==> config.mk <==
export PLATFORM = ihp-sg13g2
export DESIGN_NAME = ls_queue_flat
export DESIGN_NICKNAME = d
export VERILOG_FILES = /design/src/rtl/ls_queue_pkg.sv /design/src/rtl/ls_queue_if.sv /design/src/rtl/lsq_entry.sv /design/src/rtl/ls_queue.sv /design/src/flat_wrapper.sv
export SDC_FILE = /design/constraint.sdc
export NUM_CORES = 2
export LEC_CHECK = 0
export ABC_AREA = 1
export ABC_CLOCK_PERIOD_IN_PS = 7000
export BUFFER_PORTS_ARGS = -buffer_cell sg13g2_buf_2
export CORE_ASPECT_RATIO = 1.75
export CORE_MARGIN = 20
export CORE_UTILIZATION = 65
export DETAILED_ROUTE_END_ITERATION = 8
export GPL_TIMING_DRIVEN = 0
export PLACE_DENSITY = 0.87
export SLEW_MARGIN = 5
export SYNTH_ARGS = -nofsm -noshare
export SYNTH_HDL_FRONTEND = slang
export SYNTH_HIERARCHICAL = 1
export SYNTH_SLANG_ARGS = --single-unit
==> constraint.sdc <==
create_clock -name clk -period 7 [get_ports clk]
set_input_delay 0.35 -clock clk [delete_from_list [all_inputs] [get_ports clk]]
set_output_delay 0.35 -clock clk [all_outputs]
set_load 0.05 [all_outputs]
==> src/rtl/ls_queue_pkg.sv <==
// Shared types for the load/store queue: queue entry, ls_unit packet and the
// conversion between them.
package ls_queue_pkg;

  localparam int XLEN        = 32;
  localparam int ROB_TAG_LEN = 5;
  localparam int LSQ_DEPTH   = 8;

  typedef struct packed {
    logic [ROB_TAG_LEN-1:0] tag;
    logic                   read_write;  // 1 = load
    logic [2:0]             func3;
    logic [XLEN-1:0]        imm;
    logic [ROB_TAG_LEN-1:0] src1_tag;
    logic [XLEN-1:0]        src1_value;
    logic                   src1_ready;
    logic [ROB_TAG_LEN-1:0] src2_tag;
    logic [XLEN-1:0]        src2_value;
    logic                   src2_ready;
  } lsq_entry_t;

  typedef struct packed {
    logic [ROB_TAG_LEN-1:0] tag;
    logic                   read_write;
    logic [2:0]             func3;
    logic [XLEN-1:0]        imm;
    logic [XLEN-1:0]        value_src1;
    logic [XLEN-1:0]        value_src2;
  } ls_unit_pack_t;

  function automatic ls_unit_pack_t to_ls_unit_pack(input lsq_entry_t e);
    ls_unit_pack_t p;
    p.tag        = e.tag;
    p.read_write = e.read_write;
    p.func3      = e.func3;
    p.imm        = e.imm;
    p.value_src1 = e.src1_value;
    p.value_src2 = e.src2_value;
    return p;
  endfunction

endpackage

==> src/rtl/ls_queue_if.sv <==
// Dispatch / CDB / ls_unit facing signals of the load/store queue.
interface ls_queue_if import ls_queue_pkg::*; #(parameter int DEPTH = LSQ_DEPTH);

  logic                     flush;
  logic                     enq_valid;
  lsq_entry_t               enq_pack;
  logic                     enq_ready;
  logic                     cdb_valid;
  logic [ROB_TAG_LEN-1:0]   cdb_tag;
  logic [XLEN-1:0]          cdb_value;
  logic [ROB_TAG_LEN-1:0]   rob_head_tag;
  logic                     fu_reg_empty;
  logic                     issue_en;
  ls_unit_pack_t            issue_pack;
  logic                     done;
  logic [$clog2(DEPTH):0]   count;

  modport slave (
    input  flush, enq_valid, enq_pack, cdb_valid, cdb_tag, cdb_value,
           rob_head_tag, fu_reg_empty, done,
    output enq_ready, issue_en, issue_pack, count
  );

  modport master (
    output flush, enq_valid, enq_pack, cdb_valid, cdb_tag, cdb_value,
           rob_head_tag, fu_reg_empty, done,
    input  enq_ready, issue_en, issue_pack, count
  );

endinterface

==> src/rtl/lsq_entry.sv <==
// One queue slot: stored instruction, valid bit, and CDB operand capture
// (including a broadcast that lands in the same cycle as the write).
module lsq_entry import ls_queue_pkg::*; (
  input  logic                   clk,
  input  logic                   reset,
  input  logic                   flush,
  input  logic                   wr_en,
  input  lsq_entry_t             wr_pack,
  input  logic                   clr,
  input  logic                   cdb_valid,
  input  logic [ROB_TAG_LEN-1:0] cdb_tag,
  input  logic [XLEN-1:0]        cdb_value,
  output logic                   valid,
  output lsq_entry_t             entry
);

  logic       valid_reg, valid_next;
  lsq_entry_t entry_reg, entry_next;

  always_comb begin
    valid_next = valid_reg;
    entry_next = entry_reg;
    if (flush) begin
      valid_next = 1'b0;
    end else begin
      if (clr)
        valid_next = 1'b0;
      if (wr_en) begin
        valid_next = 1'b1;
        entry_next = wr_pack;
      end
      // Wakeup sees the freshly written operands as well as held ones.
      if (cdb_valid && (wr_en || valid_reg)) begin
        if (!entry_next.src1_ready && entry_next.src1_tag == cdb_tag) begin
          entry_next.src1_value = cdb_value;
          entry_next.src1_ready = 1'b1;
        end
        if (!entry_next.src2_ready && entry_next.src2_tag == cdb_tag) begin
          entry_next.src2_value = cdb_value;
          entry_next.src2_ready = 1'b1;
        end
      end
    end
  end

  always_ff @(posedge clk or posedge reset) begin
    if (reset) begin
      valid_reg <= 1'b0;
      entry_reg <= '0;
    end else begin
      valid_reg <= valid_next;
      entry_reg <= entry_next;
    end
  end

  assign valid = valid_reg;
  assign entry = entry_reg;

endmodule

==> src/rtl/ls_queue.sv <==
// In-order load/store queue: circular buffer of lsq_entry slots presenting the
// oldest instruction to ls_unit once its operands (and, for stores, commit) allow.
module ls_queue import ls_queue_pkg::*; #(
  parameter int DEPTH = LSQ_DEPTH
) (
  input logic        clk,
  input logic        reset,
  ls_queue_if.slave  bus
);

  localparam int PTR_W = $clog2(DEPTH);
  localparam int CNT_W = PTR_W + 1;

  logic [PTR_W-1:0] head_reg, head_next;
  logic [PTR_W-1:0] tail_reg, tail_next;
  logic [CNT_W-1:0] count_reg, count_next;

  logic       valid_q [DEPTH];
  lsq_entry_t entry_q [DEPTH];

  logic       enq_fire, deq_fire;
  logic       head_valid, load_ok, store_ok;
  lsq_entry_t head_entry;

  // No bypass: a full queue refuses even when the head retires this cycle.
  assign bus.enq_ready = (count_reg < CNT_W'(DEPTH));
  assign enq_fire      = bus.enq_valid && bus.enq_ready;
  assign deq_fire      = bus.issue_en && bus.done;

  generate
    for (genvar gi = 0; gi < DEPTH; gi++) begin : g_slot
      lsq_entry u_entry (
        .clk       (clk),
        .reset     (reset),
        .flush     (bus.flush),
        .wr_en     (enq_fire && (tail_reg == PTR_W'(gi))),
        .wr_pack   (bus.enq_pack),
        .clr       (deq_fire && (head_reg == PTR_W'(gi))),
        .cdb_valid (bus.cdb_valid),
        .cdb_tag   (bus.cdb_tag),
        .cdb_value (bus.cdb_value),
        .valid     (valid_q[gi]),
        .entry     (entry_q[gi])
      );
    end
  endgenerate

  assign head_entry = entry_q[head_reg];
  assign head_valid = valid_q[head_reg];
  assign load_ok    = head_valid && head_entry.read_write && head_entry.src1_ready;
  assign store_ok   = head_valid && !head_entry.read_write && head_entry.src1_ready &&
                      head_entry.src2_ready && (head_entry.tag == bus.rob_head_tag);

  assign bus.issue_en   = (load_ok || store_ok) && bus.fu_reg_empty;
  assign bus.issue_pack = to_ls_unit_pack(head_entry);
  assign bus.count      = count_reg;

  always_comb begin
    head_next  = head_reg;
    tail_next  = tail_reg;
    count_next = count_reg;
    if (bus.flush) begin
      head_next  = '0;
      tail_next  = '0;
      count_next = '0;
    end else begin
      if (enq_fire)
        tail_next = tail_reg + 1'b1;
      if (deq_fire)
        head_next = head_reg + 1'b1;
      count_next = count_reg + CNT_W'(enq_fire) - CNT_W'(deq_fire);
    end
  end

  always_ff @(posedge clk or posedge reset) begin
    if (reset) begin
      head_reg  <= '0;
      tail_reg  <= '0;
      count_reg <= '0;
    end else begin
      head_reg  <= head_next;
      tail_reg  <= tail_next;
      count_reg <= count_next;
    end
  end

endmodule

==> src/flat_wrapper.sv <==
// flat-port wrapper written by rule: the top's interface ports become plain ports
module ls_queue_flat import ls_queue_pkg::*;
#(
  parameter int DEPTH = LSQ_DEPTH
)
  (clk, reset, bus_flush, bus_enq_valid, bus_enq_pack, bus_cdb_valid, bus_cdb_tag, bus_cdb_value, bus_rob_head_tag, bus_fu_reg_empty, bus_done, bus_enq_ready, bus_issue_en, bus_issue_pack, bus_count);
  ls_queue_if #(.DEPTH(DEPTH)) bus_i ();
  input logic clk;
  input logic reset;
  input wire logic [$bits(bus_i.flush)-1:0] bus_flush;
  input wire logic [$bits(bus_i.enq_valid)-1:0] bus_enq_valid;
  input wire logic [$bits(bus_i.enq_pack)-1:0] bus_enq_pack;
  input wire logic [$bits(bus_i.cdb_valid)-1:0] bus_cdb_valid;
  input wire logic [$bits(bus_i.cdb_tag)-1:0] bus_cdb_tag;
  input wire logic [$bits(bus_i.cdb_value)-1:0] bus_cdb_value;
  input wire logic [$bits(bus_i.rob_head_tag)-1:0] bus_rob_head_tag;
  input wire logic [$bits(bus_i.fu_reg_empty)-1:0] bus_fu_reg_empty;
  input wire logic [$bits(bus_i.done)-1:0] bus_done;
  output wire logic [$bits(bus_i.enq_ready)-1:0] bus_enq_ready;
  output wire logic [$bits(bus_i.issue_en)-1:0] bus_issue_en;
  output wire logic [$bits(bus_i.issue_pack)-1:0] bus_issue_pack;
  output wire logic [$bits(bus_i.count)-1:0] bus_count;
  assign bus_i.flush = bus_flush;
  assign bus_i.enq_valid = bus_enq_valid;
  assign bus_i.enq_pack = bus_enq_pack;
  assign bus_i.cdb_valid = bus_cdb_valid;
  assign bus_i.cdb_tag = bus_cdb_tag;
  assign bus_i.cdb_value = bus_cdb_value;
  assign bus_i.rob_head_tag = bus_rob_head_tag;
  assign bus_i.fu_reg_empty = bus_fu_reg_empty;
  assign bus_i.done = bus_done;
  assign bus_enq_ready = bus_i.enq_ready;
  assign bus_issue_en = bus_i.issue_en;
  assign bus_issue_pack = bus_i.issue_pack;
  assign bus_count = bus_i.count;
  ls_queue #(.DEPTH(DEPTH)) u_core (.clk(clk), .reset(reset), .bus(bus_i));
endmodule
# Yosys cells after proc, flatten, opt, wreduce, memory -nomap -nowiden
# Cells that the tools add are included.
# totals
reg_bits	954
out_inout_bits	111
inputBits	166
# op_classes
eq_ne	31
n_reduce_logical	103
magnitude_cmp	2
addsub	4
muxes	83
bitwise	2
# op_table
op	n
two-way mux 117 bit	18
two-way mux 33 bit	32
binary-select mux 117 bit (select 3 bit)	1
equality test 5 bit	17
logical AND 1 bit	49
two-way mux 1 bit	26
equality test 3 bit (second input constant)	8
nonzero test 3 bit	8
nonzero test 2 bit	10
logical NOT 1 bit	17
AND reduction 2 bit	8
equality test 3 x 2 -> 1 bit (second input constant)	4
two-way mux 3 bit	4
logical OR 1 bit	9
adder 3 x 1 -> 3 bit (second input constant)	2
equality test 3 x 1 -> 1 bit (second input constant)	2
logical NOT 3 bit	2
adder 4 x 1 -> 4 bit	1
greater-or-equal comparator 4 bit (second input constant)	1
< comparator 4 bit (second input constant)	1
two-way mux 4 bit	1
inverter 3 -> 4 bit	1
subtractor 4 x 1 -> 4 bit	1
binary-select mux 1 bit (select 3 bit)	1
inverter 1 bit	1

# Logic depth before layout (Yosys ltp)
# logic_depth
ltp_word	16
depth_mapped	22

# By module
# Netlist, hierarchy kept.
# by_module_without_submodules
mod	n_inst	seq_area_each_um2	area_each_um2	cells_each
lsq_entry at u_core.g_slot[0].u_entry ...	7	5780.7	12256.3	871
lsq_entry at u_core.g_slot[7].u_entry	1	5780.7	12243.6	871
ls_queue	1	489.9	10520.4	983

# Least setup slack after synthesis
# Ideal clock, no wire load.
# synth_path
path_kind	register to register
start	register u_core.count_reg[3] (netlist: u_core/bus.count[3])
end	register u_core.g_slot[0].u_entry.entry_reg (netlist bit u_core/g_slot[0].u_entry/entry[30])
path_buffers	5
arrival_time_ns	2.003
setup_ns	0.118
path_stages_with_launch	21
setup_slack_ns	4.878
period_less_slack_ns	2.122
cell_sequence	dfrbpq_1 inv_1 nand2_1 inv_1 nand2_1 nor3_1 buf_8 inv_8 buf_16 nand2_1 nand2_2 nor2_2 nand2_1 nor2_2 buf_4 nand3_1 buf_4 nand2_2 buf_8 nand2_1 nand2_1
# synth_via
elab_chain_len	9
# synth_rtl
element	line_no	rtl
start: declaration	ls_queue.sv:16	logic [CNT_W-1:0] count_reg, count_next;
start signal: assignment	ls_queue.sv:83	count_reg <= count_next;
< comparator 4 bit *	ls_queue.sv:26	assign bus.enq_ready = (count_reg < CNT_W'(DEPTH));
net bus_enq_ready	flat_wrapper.sv:19	output wire logic [$bits(bus_i.enq_ready)-1:0] bus_enq_ready;
logical AND 1 bit *	ls_queue.sv:27	assign enq_fire = bus.enq_valid && bus.enq_ready;
logical AND 1 bit *	ls_queue.sv:36	.wr_en (enq_fire && (tail_reg == PTR_W'(gi))),
two-way mux 117 bit	lsq_entry.sv:28	if (wr_en) begin
two-way mux 117 bit	lsq_entry.sv:23	if (flush) begin
equality test 5 bit or logical NOT 1 bit (tied branches)	lsq_entry.sv:38	if (!entry_next.src2_ready && entry_next.src2_tag == cdb_tag) begin
logical AND 1 bit	lsq_entry.sv:38	
two-way mux 33 bit	lsq_entry.sv:38	
two-way mux 33 bit *	lsq_entry.sv:33	if (cdb_valid && (wr_en || valid_reg)) begin
end signal: assignment	lsq_entry.sv:52	entry_reg <= entry_next;
end: declaration	lsq_entry.sv:18	lsq_entry_t entry_reg, entry_next;
# Mark *: on every way through the listed nets, which the timed path passes. The rest lies on a longest branch. The select of a mux whose other input is x is not followed.
# A chain may end at the register's enable or synchronous reset.

# Final worst setup path
# layout_path
start	register u_core.head_reg[0]
end	output bus_issue_pack[58]
# layout_via
elab_chain_len	4
# layout_rtl
element	line_no	rtl
start: declaration	ls_queue.sv:14	logic [PTR_W-1:0] head_reg, head_next;
start signal: assignment	ls_queue.sv:81	head_reg <= head_next;
inverter 3 -> 4 bit (not written as such)	ls_queue.sv:48	assign head_entry = entry_q[head_reg];
binary-select mux 117 bit (select 3 bit)	ls_queue.sv:48	
two-way mux 117 bit (not written as such) (2 in a row)	ls_queue.sv:48	
end: declaration	flat_wrapper.sv:21	output wire logic [$bits(bus_i.issue_pack)-1:0] bus_issue_pack;
# No other way between the ends. The select of a mux whose other input is x is not followed.

==> impl_metrics.json <==
{
  "core_um2": 166000,
  "stdcell_area_um2": 125000,
  "syn_area_um2": 109000,
  "slew_viol_final": 0,
  "metal3_wirelength_um": 161000,
  "clk_latency_ps": 450,
  "multi_input_area_um2": 51800,
  "drt-pass1-iter-count": 9,
  "r2r_slack_ps": 2920,
  "post-place-ws_ps": 2910,
  "arrival_ps": 4460,
  "via_per_inst": 8.14,
  "grt-ovfl-total": 0,
  "grt_usage": 0.290,
  "whs_path_depth": 2,
  "fin_skew_ps": 43.6,
  "synth_nets": 8117,
  "vias": 75300,
  "wl_metal4_um": 140000,
  "fin_nets": 9406,
  "fin_crit_sh": 0.687,
  "drv_cap": 0,
  "path_clk_slew_ps": 30,
  "reg2reg_from": "u_core/bus.count[3]",
  "fmax_mhz": 208,
  "clock_path_buffers": 4,
  "nFillCells": 7001,
  "wl_metal2_um": 150000,
  "place.gp.congestion": 0.711,
  "fin_tns_setup_ps": 0,
  "ys_ff_latch": 954,
  "setup_violations": 0,
  "pin_count": 277,
  "grt_pass1_wl_um": 623000,
  "drv_fanout": 1,
  "regArea_um2": 46700,
  "cp-start-kind": "flop",
  "cts-root-buf": "buf_16",
  "hp-start": "bus_enq_pack[78]",
  "cts_buffers": 169,
  "tightest_slew_ps": 766,
  "rows": 142,
  "chipHeight_um": 581,
  "crit_type": "reg2out",
  "antenna_found_initial": 0,
  "area_delta_synth_final_pct": 15.5,
  "rsz0062_at_grt": "false",
  "end_kind": "primary output",
  "p_per_area_nw_per_um2": 138,
  "cts_tree": "built",
  "synth-seq-area-share": 0.431,
  "io_buffers": 276,
  "largest_reg_flops": 936,
  "finalWorstPathRequiredPeriod_ps": 4810,
  "synth_cell_types": 32,
  "cts.sinks": 954,
  "grt_max_degree": 17,
  "drt_iter0_markers": 12900,
  "synthCells": 7951,
  "start_util": 0.655,
  "drive_above_1_share": 0.0927,
  "grt_pass1_vias": 63700,
  "dpl.hpwl_um": 360000,
  "max_slew_margin": 0.694,
  "status": "complete, but fails checks",
  "fp.dieArea_um2": 203000,
  "p_leak_nw": 3410,
  "wire_per_inst_um": 51.2,
  "die_x_um": 349,
  "h-tree-depth": 5,
  "hold-path-endpoint": "u_core/g_slot[1].u_entry/entry[78]",
  "ant_nets": 0,
  "reg2reg_depth": 15,
  "hold_viol_final": 0,
  "remaining_drc_errors": 0,
  "yosys_warnings": 12,
  "syn_avg_cell_area_um2": 13.7,
  "r2r_end": "u_core/g_slot[2].u_entry/entry[116]",
  "drt_wl_total_um": 474000,
  "whs_ps": 150,
  "hp-class": "in2reg",
  "ir_worst_vdd_uv": 8290,
  "postLayoutSetupSlackWorst_ps": 2190,
  "critPathMaxFanout": 8,
  "cp.required_ps": 6650,
  "taps": 0,
  "violations": "max-fanout violations",
  "place_area_um2": 117000
}
-- cell families (layout without fill, tap and decap cells) --
family          Yosys count  after routing  share of synthesized area
flops                   954            954                      0.431
mux                     408            408                     0.0682
compound gates          592            592                     0.0633
simple gates           4757           4757                      0.344
other cells               0              3                          0
xor+xnor                 10             10                    0.00134
buf+inv                1230           2526                     0.0927
-- cell type report --
type	count	area share
clock buffer	178	0.0644
timing repair buffer	1118	0.0699
multi-input combinational	5767	0.413
inverter	642	0.0289
sequential	954	0.373
antenna	3	0.000130
buffer	588	0.0514
-- power breakdown --
part           switching, mW  total (mW)  internal, mW
registers              0.343        8.73          8.39
logic                   1.96        2.92         0.961
clock network           1.93        5.64          3.70
-- routing by layer --
layer	global-route usage	part of all wire	vias to the layer above
Metal5	0.0157	0.048	-
Metal4	0.226	0.29	3002
Metal3	0.377	0.34	10200
Metal2	0.583	0.32	32800
Metal1	-	-	29300
-- Yosys cell counts --
library cell  instances  area (µm²)
nand3_1            1168       10600
a221oi_1            179        2600
buf_16                9         408
and3_1                2        25.4
a21o_1               26         330
inv_4                 4        43.5
nand2_2              65         708
a21oi_2               5        72.6
dfrbpq_1            954       46700
nor2b_2               3        38.1
inv_1               627        3410
and4_1                1        14.5
buf_4                68         987
nand2b_1              9        81.6
nand2_1            3180       23100
inv_8                 8         145
xnor2_1               8         116
buf_2               126        1140
a22oi_1             227        2460
nand4_1               2        21.8
a21oi_1             121        1100
buf_1               317        2300
nor3_1               28         254
buf_8                68        1600
mux2_1              408        7400
inv_2                 3        21.8
nor2_1              150        1090
and2_1               15         136
nor2_2               44         479
o21ai_1              34         308
nor2b_1              90         816
xor2_1                2        29.0
-- what timing repair did --
action / 4_1_cts / 5_1_grt
resized for setup: 0 / 0
hold endpoints to repair: 0 / 78
hold buffers: 0 / 17
setup buffers: 0 / 0
-- metrics by stage --
step	utilization	total power [mW]	std cells
final	0.757	17.3	9250
after global routing	0.757	17.5	9247
after CTS	0.755	16.9	9229
after detailed placement	0.707	11.4	9051
after global placement	0.670	11.3	8227
after floorplan	-	10.3	7951
-- cell usage in the layout, fill, tap and decap left out, types with 28 or more instances in the layout --
| cell | instances |
|---|---|
| nor2_1 | 150 |
| a21oi_1 | 121 |
| buf_8 | 68 |
| buf_1 | 1142 |
| nand2_1 | 3180 |
| nor3_1 | 28 |
| nand2_2 | 65 |
| o21ai_1 | 34 |
| buf_2 | 402 |
| buf_4 | 68 |
| buf_16 | 187 |
| mux2_1 | 408 |
| nor2b_1 | 90 |
| a221oi_1 | 179 |
| nor2_2 | 44 |
| nand3_1 | 1168 |
| dfrbpq_1 | 954 |
| inv_1 | 627 |
| a22oi_1 | 227 |
-- worst max-delay path by stage --
stage,endpoint,slack (ps),from,cells after the start
floorplan,u_core/g_slot[0].u_entry/entry[0],4420,reset,1
global placement,u_core/g_slot[6].u_entry/entry[18],2590,reset,2
detailed placement,bus_issue_pack[58],2910,u_core/head_reg[0],15
CTS,bus_issue_pack[58],2280,u_core/head_reg[0],15
global route,bus_issue_pack[58],2150,u_core/head_reg[0],15
finish,bus_issue_pack[58],2190,u_core/head_reg[0],15
-- critical path: stages, from the launching register on --
cell and delay, ps:
dfrbpq_1 260, buf_16 110, buf_1 210, nand2_2 120
buf_8 100, buf_1 190, inv_4 140, buf_1 170
buf_1 270, buf_1 210, buf_1 470, buf_1 350
buf_1 570, a22oi_1 260, a22oi_1 310, buf_2 230
(Power assumes the default switching activity.)
